### config.mk
export PLATFORM = asap7
export DESIGN_NAME = store_merge_rmw
export DESIGN_NICKNAME = d
export VERILOG_FILES = /design/src/rtl/mips_mem_pkg.sv /design/src/rtl/store_lane_merge.sv /design/src/rtl/store_merge_rmw.sv
export SDC_FILE = /design/constraint.sdc
export NUM_CORES = 1
export LEC_CHECK = 0
export BUFFER_PORTS_ARGS = -buffer_cell BUFx2_ASAP7_75t_R
export CAP_MARGIN = 10
export CORE_MARGIN = 1
export CORE_UTILIZATION = 52
export CORNER = BC
export CTS_CLUSTER_SIZE = 14
export DETAILED_ROUTE_END_ITERATION = 6
export PLACE_DENSITY = 0.87
export SETUP_SLACK_MARGIN = 30.0
export SLEW_MARGIN = 20
export SYNTH_ARGS = -nofsm -noshare
export SYNTH_HDL_FRONTEND = slang
export SYNTH_HIERARCHICAL = 1
export SYNTH_MINIMUM_KEEP_SIZE = 0
export SYNTH_SLANG_ARGS = --single-unit
### constraint.sdc
# times in ps, capacitances in fF
create_clock -name clk -period 190 [get_ports clk]
set_input_delay 19 -clock clk [delete_from_list [all_inputs] [get_ports clk]]
set_output_delay 19 -clock clk [all_outputs]
set_load 1 [all_outputs]
### src/rtl/mips_mem_pkg.sv
// Shared types for the store read-modify-write block.
// Latency: n/a (types only).
// Backpressure: n/a (types only).
package mips_mem_pkg;

    localparam int MEM_DATA_W = 32;

    // The encoding matches the raw 2-bit size input, so the input can be cast directly.
    typedef enum logic [1:0] {
        WORD    = 2'b00,
        HALF    = 2'b01,
        BYTE_HI = 2'b10,
        BYTE_LO = 2'b11
    } size_t;

    typedef enum logic [2:0] {
        IDLE  = 3'd0,
        READ  = 3'd1,
        WAIT  = 3'd2,
        WRITE = 3'd3,
        DONE  = 3'd4
    } state_t;

endpackage

### src/rtl/store_lane_merge.sv
// Merges new store data into an old memory word according to store size.
// Latency: purely combinational, zero cycles.
// Backpressure: none; the output follows the inputs.
//
// Ports:
//   size   - store width (WORD, HALF, BYTE_HI, BYTE_LO)
//   old    - word previously read from memory
//   wdata  - source register value; only its low byte/halfword is used for sub-word stores
//   merged - word to be written back
module store_lane_merge
    import mips_mem_pkg::*;
(
    input  logic [1:0]  size,
    input  logic [31:0] old,
    input  logic [31:0] wdata,
    output logic [31:0] merged
);

    always_comb begin
        merged = wdata;
        case (size_t'(size))
            WORD:    merged = wdata;
            HALF:    merged = {old[31:16], wdata[15:0]};
            // The high lane takes the low byte of the source, not wdata[31:24].
            BYTE_HI: merged = {wdata[7:0], old[23:0]};
            BYTE_LO: merged = {old[31:8], wdata[7:0]};
            default: merged = wdata;
        endcase
    end

endmodule

### src/rtl/store_merge_rmw.sv
// Store unit: word stores write directly; sub-word stores read, merge and write back.
// Latency: done arrives 2 cycles after the start edge for words, 4 for sub-words.
// Backpressure: none queued; start is ignored while busy.
//
// Ports:
//   clk, reset        - clock and synchronous active-high reset
//   start, size,
//   addr, wdata       - request; sampled only in IDLE
//   mem_rdata         - read data, valid the cycle after a read address
//   mem_addr, mem_wdata,
//   mem_wr            - memory interface; mem_wr pulses once per store
//   busy, done        - status; done is a one-cycle completion pulse
module store_merge_rmw
    import mips_mem_pkg::*;
#(
    parameter int DATA_W = 32
) (
    input  logic              clk,
    input  logic              reset,
    input  logic              start,
    input  logic [1:0]        size,
    input  logic [DATA_W-1:0] addr,
    input  logic [DATA_W-1:0] wdata,
    input  logic [DATA_W-1:0] mem_rdata,
    output logic [DATA_W-1:0] mem_addr,
    output logic [DATA_W-1:0] mem_wdata,
    output logic              mem_wr,
    output logic              busy,
    output logic              done
);

    state_t            state_q, state_d;
    logic [DATA_W-1:0] addr_q;
    logic [DATA_W-1:0] wdata_q;
    logic [DATA_W-1:0] old_q;
    logic [1:0]        size_q;
    logic              accept;
    logic              capture;
    logic [DATA_W-1:0] merged;

    // Single clocked process: state plus every operand register.
    always_ff @(posedge clk) begin
        if (reset) begin
            state_q <= IDLE;
            addr_q  <= '0;
            wdata_q <= '0;
            old_q   <= '0;
            size_q  <= 2'b00;
        end else begin
            state_q <= state_d;
            if (accept) begin
                addr_q  <= addr;
                wdata_q <= wdata;
                size_q  <= size;
            end
            if (capture) begin
                old_q <= mem_rdata;
            end
        end
    end

    always_comb begin
        state_d = state_q;
        accept  = 1'b0;
        capture = 1'b0;
        mem_wr  = 1'b0;
        done    = 1'b0;
        busy    = 1'b1;
        case (state_q)
            IDLE: begin
                busy = 1'b0;
                if (start) begin
                    accept  = 1'b1;
                    state_d = (size_t'(size) == WORD) ? WRITE : READ;
                end
            end
            READ: state_d = WAIT;
            WAIT: begin
                capture = 1'b1;
                state_d = WRITE;
            end
            WRITE: begin
                mem_wr  = 1'b1;
                state_d = DONE;
            end
            DONE: begin
                done    = 1'b1;
                state_d = IDLE;
            end
            default: state_d = IDLE;
        endcase
    end

    // The latched address is presented in every state. It is zero after reset,
    // and it is the correct address during both READ and WRITE.
    assign mem_addr = addr_q;

    // Driven continuously from registers, so it is never X; it matters only in WRITE.
    // For word stores old_q is stale, but the merge ignores it.
    store_lane_merge u_merge (
        .size   (size_q),
        .old    (old_q),
        .wdata  (wdata_q),
        .merged (merged)
    );

    assign mem_wdata = merged;

endmodule

==> qor.yml, run 1 <==
clk_pin_slew_ps: 20
place_area_um2: 79.3
critPathRequiredTime_ps: 171
drv_slew: 0
grt_setup_unrepaired: "yes"
ys_ff_latch: 101
grt_pass1_wl_um: 2790
cts_tree: "built"
cts_buffers: 9
design.core.area_um2: 129
area_delta_synth_final_pct: 45.4
wl_m2_um: 625
io_pins: 168
cts_buffer_depth: 2
crit_type: "reg2out"
synth_flop_cell: "DFFHQNx1"
min_to: "mem_addr[22]$_SDFFE_PP0P_"
grt_pass1_vias: 5958
min-delay-start: "reset"
cellLeakagePower_uw: 0.0686
hold_viol_final: 0
post-route-period-util_pct: 108
grt_start_max_net_pins: 100
yosys.area.top_type_share_pct: 43.3
m4_length_um: 276
hold_ws_ps: 2.80
io_buffers: 167
p_per_area_nw_per_um2: 23000
cts_sinks: 101
synth_cell_types: 25
drtAntennaViolNets: 0
r2r-start: "state_q[1]$_SDFFE_PP0P_"
firstDrtPassIters: 4
drive_gt1_share_pct: 67.8
cts-root-buf: "BUFx4"
fin_ws_ps: -15.3
synth_common_cells: "INVx1, DFFHQNx1, OA211x2, OR2x2, AO21x1"
die_h_um: 13.4
async_flop_share_pct: 0
period_minus_slack_ps: 205
routed_wl_um: 2010
min_path_type: "in2reg"
wl_m3_um: 980
hold_depth: 4
cp_max_fo: 12
die_w_um: 13.4
stdcell_area_um2: 99.0
diodes: 0
nNetsFinal: 972
critPathArrivalTime_ps: 186
syn_inst: 540
htree_levels: 3
vias_per_cell: 6.66
gp_congestion: 0.567
drc: 0
reg2reg_slack_ps: 14
yosysMostFrequentCell: "INVx1"
startpoint_type: "flop"
wl_per_cell_um: 2.10
slew_headroom_pct: 69.3
worstMarginPinSlew_ps: 98.4
yosys_warnings: 33
grt_usage_pct: 12.2
hpwl_um: 1130
finalSetupTns_ps: -323
first_iter_violations: 147
grt-ovfl-total: 0
vias: 6378
setup_viol: 28
ff2ff_path_depth: 6
yosysTopAreaCell: "DFFHQNx1"
maxCapViolations: 0
max-vdd-ir-drop_v: 0.00846
clk_latency_ps: 48
final_util_pct: 76.6
syn-num-nets: 641
syn_area_per_cell_um2: 0.126
die-area_um2: 181
initial_core_util_pct: 52.7
crit_path_end_kind: "output port"
synth_area_um2: 68.1
r2r-end: "mem_addr[4]$_SDFFE_PP0P_"
status: "complete, but fails checks"
synth_area_leaders: "DFFHQNx1, OA211x2, OR2x2"
synth_seq_area_share_pct: 43.3
violations: "setup timing"
fmax_mhz: 4870
num_rows: 42
power_uw: 2280
finClkSkew_ps: 3.22
## area by class of cell
class,instances,area (um2)
tap,84,2.45
inverter,104,4.72
clock buffer,14,1.81
timing repair buffer,360,30.8
multi-input combinational,294,29.7
fill,587,30.2
sequential,101,29.5
timing repair inverter,1,0.0583
## per-layer routing
metal | track usage, % | vias to the layer above | part of all wire (%)
M5 | 6.91 | 2 | 6.3
M7 | 0 | - | 0
M3 | 24.3 | 564 | 49
M4 | 3.71 | 138 | 14
M2 | 24.8 | 3241 | 31
M6 | 0 | 0 | 0
M1 | - | 2433 | -
## per-stage QoR
stage / setup WS, ps / instances
2_1_floorplan: 31.1 / 540
3_3_place_gp: 26.6 / 762
3_5_place_dp: 21.9 / 762
4_1_cts: -12.9 / 906
5_1_grt: -20.7 / 958
6_report: -15.3 / 958
## flip-flops by register name (all words and copies together), names as in the netlist
signal / count
state_q: 3
wdata_q: 32
mem_addr: 32
size_q: 2
old_q: 32
## worst max-delay path by stage
stage / slack, ps / start / to / cells after the start
after floorplan: 31 / state_q[2]$_SDFFE_PP0P_ / wdata_q[4]$_SDFFE_PP0P_ / 5
after global placement: 27 / size_q[0]$_SDFFE_PP0P_ / mem_wdata[7] / 5
after detailed placement: 22 / size_q[0]$_SDFFE_PP0P_ / mem_wdata[7] / 5
after CTS: -13 / size_q[1]$_SDFFE_PP0P_ / mem_wdata[28] / 6
after global routing: -21 / size_q[1]$_SDFFE_PP0P_ / mem_wdata[31] / 6
final: -15 / size_q[1]$_SDFFE_PP0P_ / mem_wdata[11] / 6
## cell usage in the layout (no fill, tap or decap), drive strengths merged
cell type | synthesis | layout
BUF | 42 | 374
INV | 104 | 105
DFFHQN | 101 | 101
OA211 | 97 | 97
OR2 | 65 | 65
AO21 | 41 | 41
OR3 | 34 | 34
AND2 | 27 | 27
AND3 | 11 | 11
OA21 | 8 | 8
NOR2 | 4 | 4
NAND2 | 3 | 3
AND4 | 1 | 2
AOI21 | 1 | 1
AOI211 | 1 | 1
## worst max-delay path: stages, from the launching register on
cell	delay, ps
DFFHQNx1	41
INVx2	12
BUFx6f	18
BUFx12f	15
AND2x2	17
AO21x1	17
BUFx3	13
## what timing repair did
item,4_1_cts,5_1_grt
setup endpoints to repair,48,133
hold buffers,116,19
gates resized for setup,41,83
pin swaps,92,64
setup buffers,8,10
endpoints found under the hold margin,68,19
gates cloned,6,23
## cell families after synthesis
kind of cell,share of synthesized area (%)
AO/OA/AOI/OAI,23.6
flip-flops,43.3
buffers and inverters,14.0
AND/OR/NAND/NOR,19.1
## power breakdown
part           switching [uW]  internal [uW]
registers                29.0            929
clock network             255            239
logic                     331            499
total                     614           1670
Power figures use the tool's default switching activity.
==> inputs of run 2 (changes only) <==
--- a/config.mk
+++ b/config.mk
@@ -14,3 +14,3 @@
 export DETAILED_ROUTE_END_ITERATION = 6
-export PLACE_DENSITY = 0.87
+export PLACE_DENSITY = 0.88
 export SETUP_SLACK_MARGIN = 30.0
@@ -19,4 +19,2 @@
 export SYNTH_HDL_FRONTEND = slang
-export SYNTH_HIERARCHICAL = 1
-export SYNTH_MINIMUM_KEEP_SIZE = 0
 export SYNTH_SLANG_ARGS = --single-unit
--- a/constraint.sdc
+++ b/constraint.sdc
@@ -4,2 +4,2 @@
 set_output_delay 19 -clock clk [all_outputs]
-set_load 1 [all_outputs]
+set_load 2 [all_outputs]
==> qor.yml, run 2 <==
min_to: "size_q[1]$_SDFFE_PP0P_"  # was mem_addr[22]$_SDFFE_PP0P_
nNetsFinal: 968  # was 972
place_ws_ps: 17.0  # was 21.9 ps
ff2ff_path_depth: 5  # was 6
status: "complete, but fails checks"  # unchanged
min-delay-start: "size[1]"  # was reset
cp_slowest_cell: "DFFHQNx2"  # was DFFHQNx1
synth_area_um2: 66.7  # was 68.1 um2
initial_core_util_pct: 53.4  # was 52.7%
num_rows: 41  # was 42
cts_tree: "built"  # unchanged
max-vdd-ir-drop_v: 0.0201  # was 0.00846 V
htree_levels: 3  # unchanged
yosys_warnings: 1  # was 33
slew_headroom_pct: 80.5  # was 69.3%
async_flop_share_pct: 0  # unchanged
crit_type: "reg2out"  # unchanged
finClkSkew_ps: 3.41  # was 3.22 ps
min_path_type: "in2reg"  # unchanged
synth_flop_cell: "DFFHQNx1"  # unchanged
cts_buffer_depth: 2  # unchanged
hold_viol_final: 0  # unchanged
placedCellCount: 756  # was 762
synth_common_cells: "OA211x2, INVx1, DFFHQNx1, OR2x2, OR3x1"  # was INVx1, DFFHQNx1, OA211x2, OR2x2, AO21x1
mostFrequentLayoutCells: "BUFx2, OA211x2, INVx1, DFFHQNx1, OR2x2"  # was BUFx2, DFFHQNx1, INVx1, OA211x2, OR2x2
critPathRequiredTime_ps: 171  # about the same
clk_pin_slew_ps: 23  # was 20 ps
grt_setup_unrepaired: "yes"  # unchanged
hpwl_um: 1130  # about the same
syn_area_per_cell_um2: 0.126  # about the same
r2r-end: "mem_addr[1]$_SDFFE_PP0P_"  # was mem_addr[4]$_SDFFE_PP0P_
critPathArrivalTime_ps: 190  # was 186 ps
drv_slew: 0  # unchanged
cts-root-buf: "BUFx4"  # unchanged
instances_no_fill: 954  # was 958
crit_path_end_kind: "output port"  # unchanged
synth_cell_types: 20  # was 25
grt_usage_pct: 12.5  # was 12.2%
crit_chain: "BUFx6f > NAND2x2 > BUFx6f > NAND2x1 > OA21x2 > BUFx3"  # was INVx2 > BUFx6f > BUFx12f > AND2x2 > AO21x1 > BUFx3
vias_per_cell: 6.74  # was 6.66
period_minus_slack_ps: 209  # was 205 ps
hold_ws_ps: 3.32  # was 2.80 ps
post-route-period-util_pct: 110  # was 108%
synth_seq_area_share_pct: 44.1  # was 43.3%
violations: "setup timing"  # unchanged
reg2reg_slack_ps: 13  # was 14 ps
grt_start_max_net_pins: 31  # was 100
die_w_um: 13.3  # was 13.4 um
wl_per_cell_um: 2.22  # was 2.10 um
firstDrtPassIters: 4  # unchanged
power_uw: 2490  # was 2280 uW
cellLeakagePower_uw: 0.0674  # was 0.0686 uW
drive_gt1_share_pct: 68.9  # was 67.8%
crit_top_cell: "BUFx6f"
syn-num-nets: 630  # was 641
grt_pass1_vias: 5875  # was 5,958
cp_max_fo: 8  # was 12
drtAntennaViolNets: 0  # unchanged
clk_latency_ps: 50  # was 48 ps
fmax_mhz: 4780  # was 4870 MHz
drc: 0  # unchanged
area_delta_synth_final_pct: 48.8  # was 45.4%
grt_pass1_wl_um: 2860  # was 2790 um
setup_viol: 32  # was 28
p_per_area_nw_per_um2: 25100  # was 23,000 nW/um2
r2r-start: "state_q[1]$_SDFFE_PP0P_"  # unchanged
startpoint_type: "flop"  # unchanged
io_buffers: 167  # unchanged
diodes: 0  # unchanged
final_common_cell: "BUFx2"  # unchanged
synth_area_leaders: "DFFHQNx1, OA211x2, OR2x2"  # unchanged
vias: 6429  # was 6,378
die-area_um2: 178  # was 181 um2
die_h_um: 13.3  # was 13.4 um
slowest_delay_ps: 53  # was 41 ps
yosysMostFrequentCell: "OA211x2"  # was INVx1
syn_inst: 529  # was 540
worstMarginPinSlew_ps: 62.3  # was 98.4 ps
yosys.area.top_type_share_pct: 44.1  # was 43.3%
ys_ff_latch: 101  # unchanged
hold_depth: 3  # was 4
cts_buffers: 9  # unchanged
yosysTopAreaCell: "DFFHQNx1"  # unchanged
design.core.area_um2: 125  # was 129 um2
final_util_pct: 79.5  # was 76.6%
io_pins: 168  # unchanged
first_iter_violations: 209  # was 147
fin_ws_ps: -19.2  # was -15.3 ps
gp_congestion: 0.554  # was 0.567
cts_sinks: 101  # unchanged
maxCapViolations: 0  # unchanged
routed_wl_um: 2120  # was 2010 um
grt-ovfl-total: 0  # unchanged
run 2: cell types whose count changed in the layout (fill, tap and decap cells not counted), moves of 5 or more:
| cell | change |
|---|---|
| OA21x2 | +16 |
| NAND2x1 | +20 |
| AND3x1 | -8 |
| AND2x2 | -20 |
| BUFx2 | -7 |
| AO21x1 | -19 |
| AO21x2 | -5 |
| NAND2x2 | +6 |
| OA211x2 | +8 |
| BUFx3 | +11 |
run 2: area by class of cell:
cell class / instances / area (um2)
multi-input combinational: 287 / 29.6
clock buffer: 12 / 1.91
tap: 82 / 2.39
timing repair inverter: 1 / 0.0583
sequential: 101 / 29.5
fill: 445 / 25.6
clock inverter: 4 / 0.583
timing repair buffer: 365 / 30.7
inverter: 102 / 4.55
run 2: metrics by stage:
stage / TNS (ps) / cell area [um2]
3_3_place_gp: 0 / 79.2
2_1_floorplan: 0 / 66.7
4_1_cts: -379 / 94.1
6_report: -442 / 99.3
3_5_place_dp: 0 / 79.2
5_1_grt: -615 / 99.3
run 2: worst max-delay path, delay by kind of cell, from the launching register on:
family	cells	cell delay [ps]
DFF	1	53
buffers and inverters	3	52
and+or+nand+nor	2	20
AOI/OAI and AO/OA	1	13
run 2: cells by family (layout without fill, tap and decap cells):
logic type / Yosys count / count (layout) / synth area share [%]
AO/OA/AOI/OAI: 148 / 148 / 24.7
buffers and inverters: 143 / 484 / 13.1
flip-flops: 101 / 101 / 44.1
AND/OR/NAND/NOR: 137 / 139 / 18.1
run 2: repair_timing:
action / 4_1_cts / 5_1_grt
hold buffers: 129 / 8
resized for setup: 67 / 49
endpoints found under the hold margin: 68 / 8
cloned: 7 / 15
setup buffers: 8 / 15
setup endpoints to repair: 119 / 131
pin swaps: 14 / 33
run 2: worst max path at each step:
stage	cells after the start	end	start	slack (ps)
final	6	mem_wdata[23]	size_q[1]$_SDFFE_PP0P_	-19
after global routing	5	mem_wdata[13]	size_q[1]$_SDFFE_PP0P_	-24
after CTS	6	mem_wdata[23]	size_q[1]$_SDFFE_PP0P_	-17
after detailed placement	4	mem_addr[2]$_SDFFE_PP0P_	state_q[1]$_SDFFE_PP0P_	17
after global placement	4	mem_addr[1]$_SDFFE_PP0P_	state_q[1]$_SDFFE_PP0P_	21
after floorplan	5	mem_addr[0]$_SDFFE_PP0P_	state_q[2]$_SDFFE_PP0P_	30
run 2: metal layers:
metal | share of wire [%] | up-vias | routed length [um] | GRT usage [%]
M1 | - | 2420 | - | -
M2 | 30 | 3321 | 636 | 24.9
M3 | 52 | 575 | 1100 | 26.0
M4 | 14 | 113 | 289 | 5.66
M5 | 4.7 | 0 | 99 | 4.57
M6 | 0 | 0 | 0 | 0
M7 | 0 | - | 0 | 0
run 2: power breakdown:
part	switching [uW]	internal [uW]	total (uW)
Clock	301	282	584
Combinational	384	547	932
Sequential	44.8	929	974
==> inputs of run 3 (changes only) <==
- PLACE_DENSITY: 0.88 -> 0.87
- SYNTH_HIERARCHICAL: default -> 1
- SYNTH_MINIMUM_KEEP_SIZE: default -> 0
==> qor.yml, run 3 (same netlist as run 1, synthesis figures left out) <==
crit_buf_inv: 4  # was 3
grt_start_max_net_pins: 100  # was 31
vias_per_cell: 6.72  # was 6.74
drtAntennaViolNets: 0  # unchanged
firstDrtPassIters: 4  # unchanged
cts_buffers: 9  # unchanged
routed_wl_um: 1960  # was 2120 um
mostFrequentLayoutCells: "BUFx2, DFFHQNx1, INVx1, OA211x2, OR2x2"  # was BUFx2, OA211x2, INVx1, DFFHQNx1, OR2x2
grt_usage_pct: 11.8  # was 12.5%
wl_m3_um: 976  # was 1100 um
die_w_um: 13.4  # was 13.3 um
cts_tree: "built"  # unchanged
htree_levels: 3  # unchanged
min_path_type: "in2reg"  # unchanged
clk_latency_ps: 49  # was 50 ps
hpwl_um: 1100  # was 1130 um
crit_type: "reg2out"  # unchanged
r2r-start: "state_q[1]$_SDFFE_PP0P_"  # unchanged
drive_gt1_share_pct: 67.8  # was 68.9%
grt_setup_unrepaired: "yes"  # unchanged
violations: "setup timing"  # unchanged
cpLargestDelayFamily: "buffers and inverters"  # was flip-flops
nNetsFinal: 968  # unchanged
min_to: "mem_addr[22]$_SDFFE_PP0P_"  # was size_q[1]$_SDFFE_PP0P_
cts_buffer_depth: 2  # unchanged
crit_chain: "INVx2 > BUFx12f > INVx5 > AO21x1 > AO21x2 > BUFx2"  # was BUFx6f > NAND2x2 > BUFx6f > NAND2x1 > OA21x2 > BUFx3
status: "complete, but fails checks"  # unchanged
maxCapViolations: 0  # unchanged
fmax_mhz: 4790  # was 4780 MHz
min-delay-start: "reset"  # was size[1]
wl_m2_um: 627  # was 636 um
cellLeakagePower_uw: 0.0686  # was 0.0674 uW
m4_length_um: 217  # was 289 um
place_ws_ps: 25.7  # was 17.0 ps
slew_headroom_pct: 68.8  # was 80.5%
fillCellCount: 582  # was 445
fin_ws_ps: -18.9  # was -19.2 ps
io_pins: 168  # unchanged
grt_pass1_vias: 6015  # was 5,875
final_common_cell: "BUFx2"  # unchanged
slowest_delay_ps: 40  # was 53 ps
drv_slew: 0  # unchanged
cts-root-buf: "BUFx4"  # unchanged
diodes: 0  # unchanged
clk_pin_slew_ps: 21  # was 23 ps
ff2ff_path_depth: 6  # was 5
finClkSkew_ps: 2.83  # was 3.41 ps
post-route-period-util_pct: 110  # about the same
cp_slowest_cell: "DFFHQNx1"  # was DFFHQNx2
crit_path_end_kind: "output port"  # unchanged
first_iter_violations: 126  # was 209
grt-ovfl-total: 0  # unchanged
r2r-end: "wdata_q[22]$_SDFFE_PP0P_"  # was mem_addr[1]$_SDFFE_PP0P_
reg2reg_slack_ps: 15  # was 13 ps
critPathRequiredTime_ps: 171  # about the same
area_delta_synth_final_pct: 45.7  # was 48.8%
grt_pass1_wl_um: 2730  # was 2860 um
num_rows: 42  # was 41
io_buffers: 167  # unchanged
die_h_um: 13.4  # was 13.3 um
design.core.area_um2: 129  # was 125 um2
critPathArrivalTime_ps: 190  # about the same
hold_depth: 4  # was 3
cts_sinks: 101  # unchanged
vias: 6427  # was 6,429
wl_per_cell_um: 2.05  # was 2.22 um
setup_viol: 32  # unchanged
die-area_um2: 181  # was 178 um2
startpoint_type: "flop"  # unchanged
drc: 0  # unchanged
worstMarginPinSlew_ps: 99.9  # was 62.3 ps
initial_core_util_pct: 52.7  # was 53.4%
p_per_area_nw_per_um2: 23600  # was 25,100 nW/um2
max-vdd-ir-drop_v: 0.00823  # was 0.0201 V
gp_congestion: 0.566  # was 0.554
hold_viol_final: 0  # unchanged
period_minus_slack_ps: 209  # about the same
hold_ws_ps: 2.43  # was 3.32 ps
cp_max_fo: 16  # was 8
[run 3: metrics by stage]
stage	TNS, ps	cells	utilization (%)	power, uW	area [um2]
5_1_grt	-628	956	76.8	2400	99.2
4_1_cts	-323	914	72.3	2230	93.4
2_1_floorplan	0	540	-	1490	68.1
3_3_place_gp	0	762	61.3	1600	79.2
6_report	-421	956	76.8	2350	99.2
3_5_place_dp	0	762	61.3	1610	79.2
[run 3: worst max-delay path by stage]
stage                             from                        to  cells after the start
6_report        size_q[1]$_SDFFE_PP0P_             mem_wdata[27]                      6
5_1_grt         size_q[1]$_SDFFE_PP0P_             mem_wdata[27]                      6
4_1_cts         size_q[1]$_SDFFE_PP0P_             mem_wdata[17]                      6
3_5_place_dp    size_q[0]$_SDFFE_PP0P_              mem_wdata[7]                      5
3_3_place_gp    size_q[0]$_SDFFE_PP0P_              mem_wdata[7]                      5
2_1_floorplan  state_q[2]$_SDFFE_PP0P_  mem_addr[0]$_SDFFE_PP0P_                      5
[run 3: cell type report]
type / count / area [um2] / share of cell area, %
repair buffers: 358 / 30.7 / 31.0
inverters: 104 / 4.75 / 4.79
multi-input cells: 293 / 29.7 / 30.0
clock buffers: 15 / 2.01 / 2.03
well taps: 84 / 2.45 / 2.47
flip-flops and latches: 101 / 29.5 / 29.7
clock inverters: 1 / 0.0729 / 0.0735
[run 3: what timing repair did]
action,in CTS,in global routing
cloned,4,18
hold endpoints to repair,68,15
pin swaps,61,35
resized for setup,66,52
setup buffers,11,9
setup endpoints to repair,38,132
hold buffers,121,15
[run 3: metal layers]
layer	vias up	track usage, %	share of wire, %
M5	0	6.13	6.9
M3	548	24.8	50
M4	140	3.33	11
M1	2424	-	-
M2	3315	23.3	32
M7	-	0	0
M6	0	0	0
[run 3: worst register-to-register path, delay by kind of cell (launching register included)]
kind / cells / stage delay, ps
AO/OA/AOI/OAI: 1 / 19
buffers and inverters: 3 / 56
flip-flops: 1 / 44
AND/OR/NAND/NOR: 2 / 49
[run 3: report_power, final]
part	internal, uW	switching [uW]	total [uW]
sequential	928	29.7	958
combinational	497	352	849
clock	266	272	538
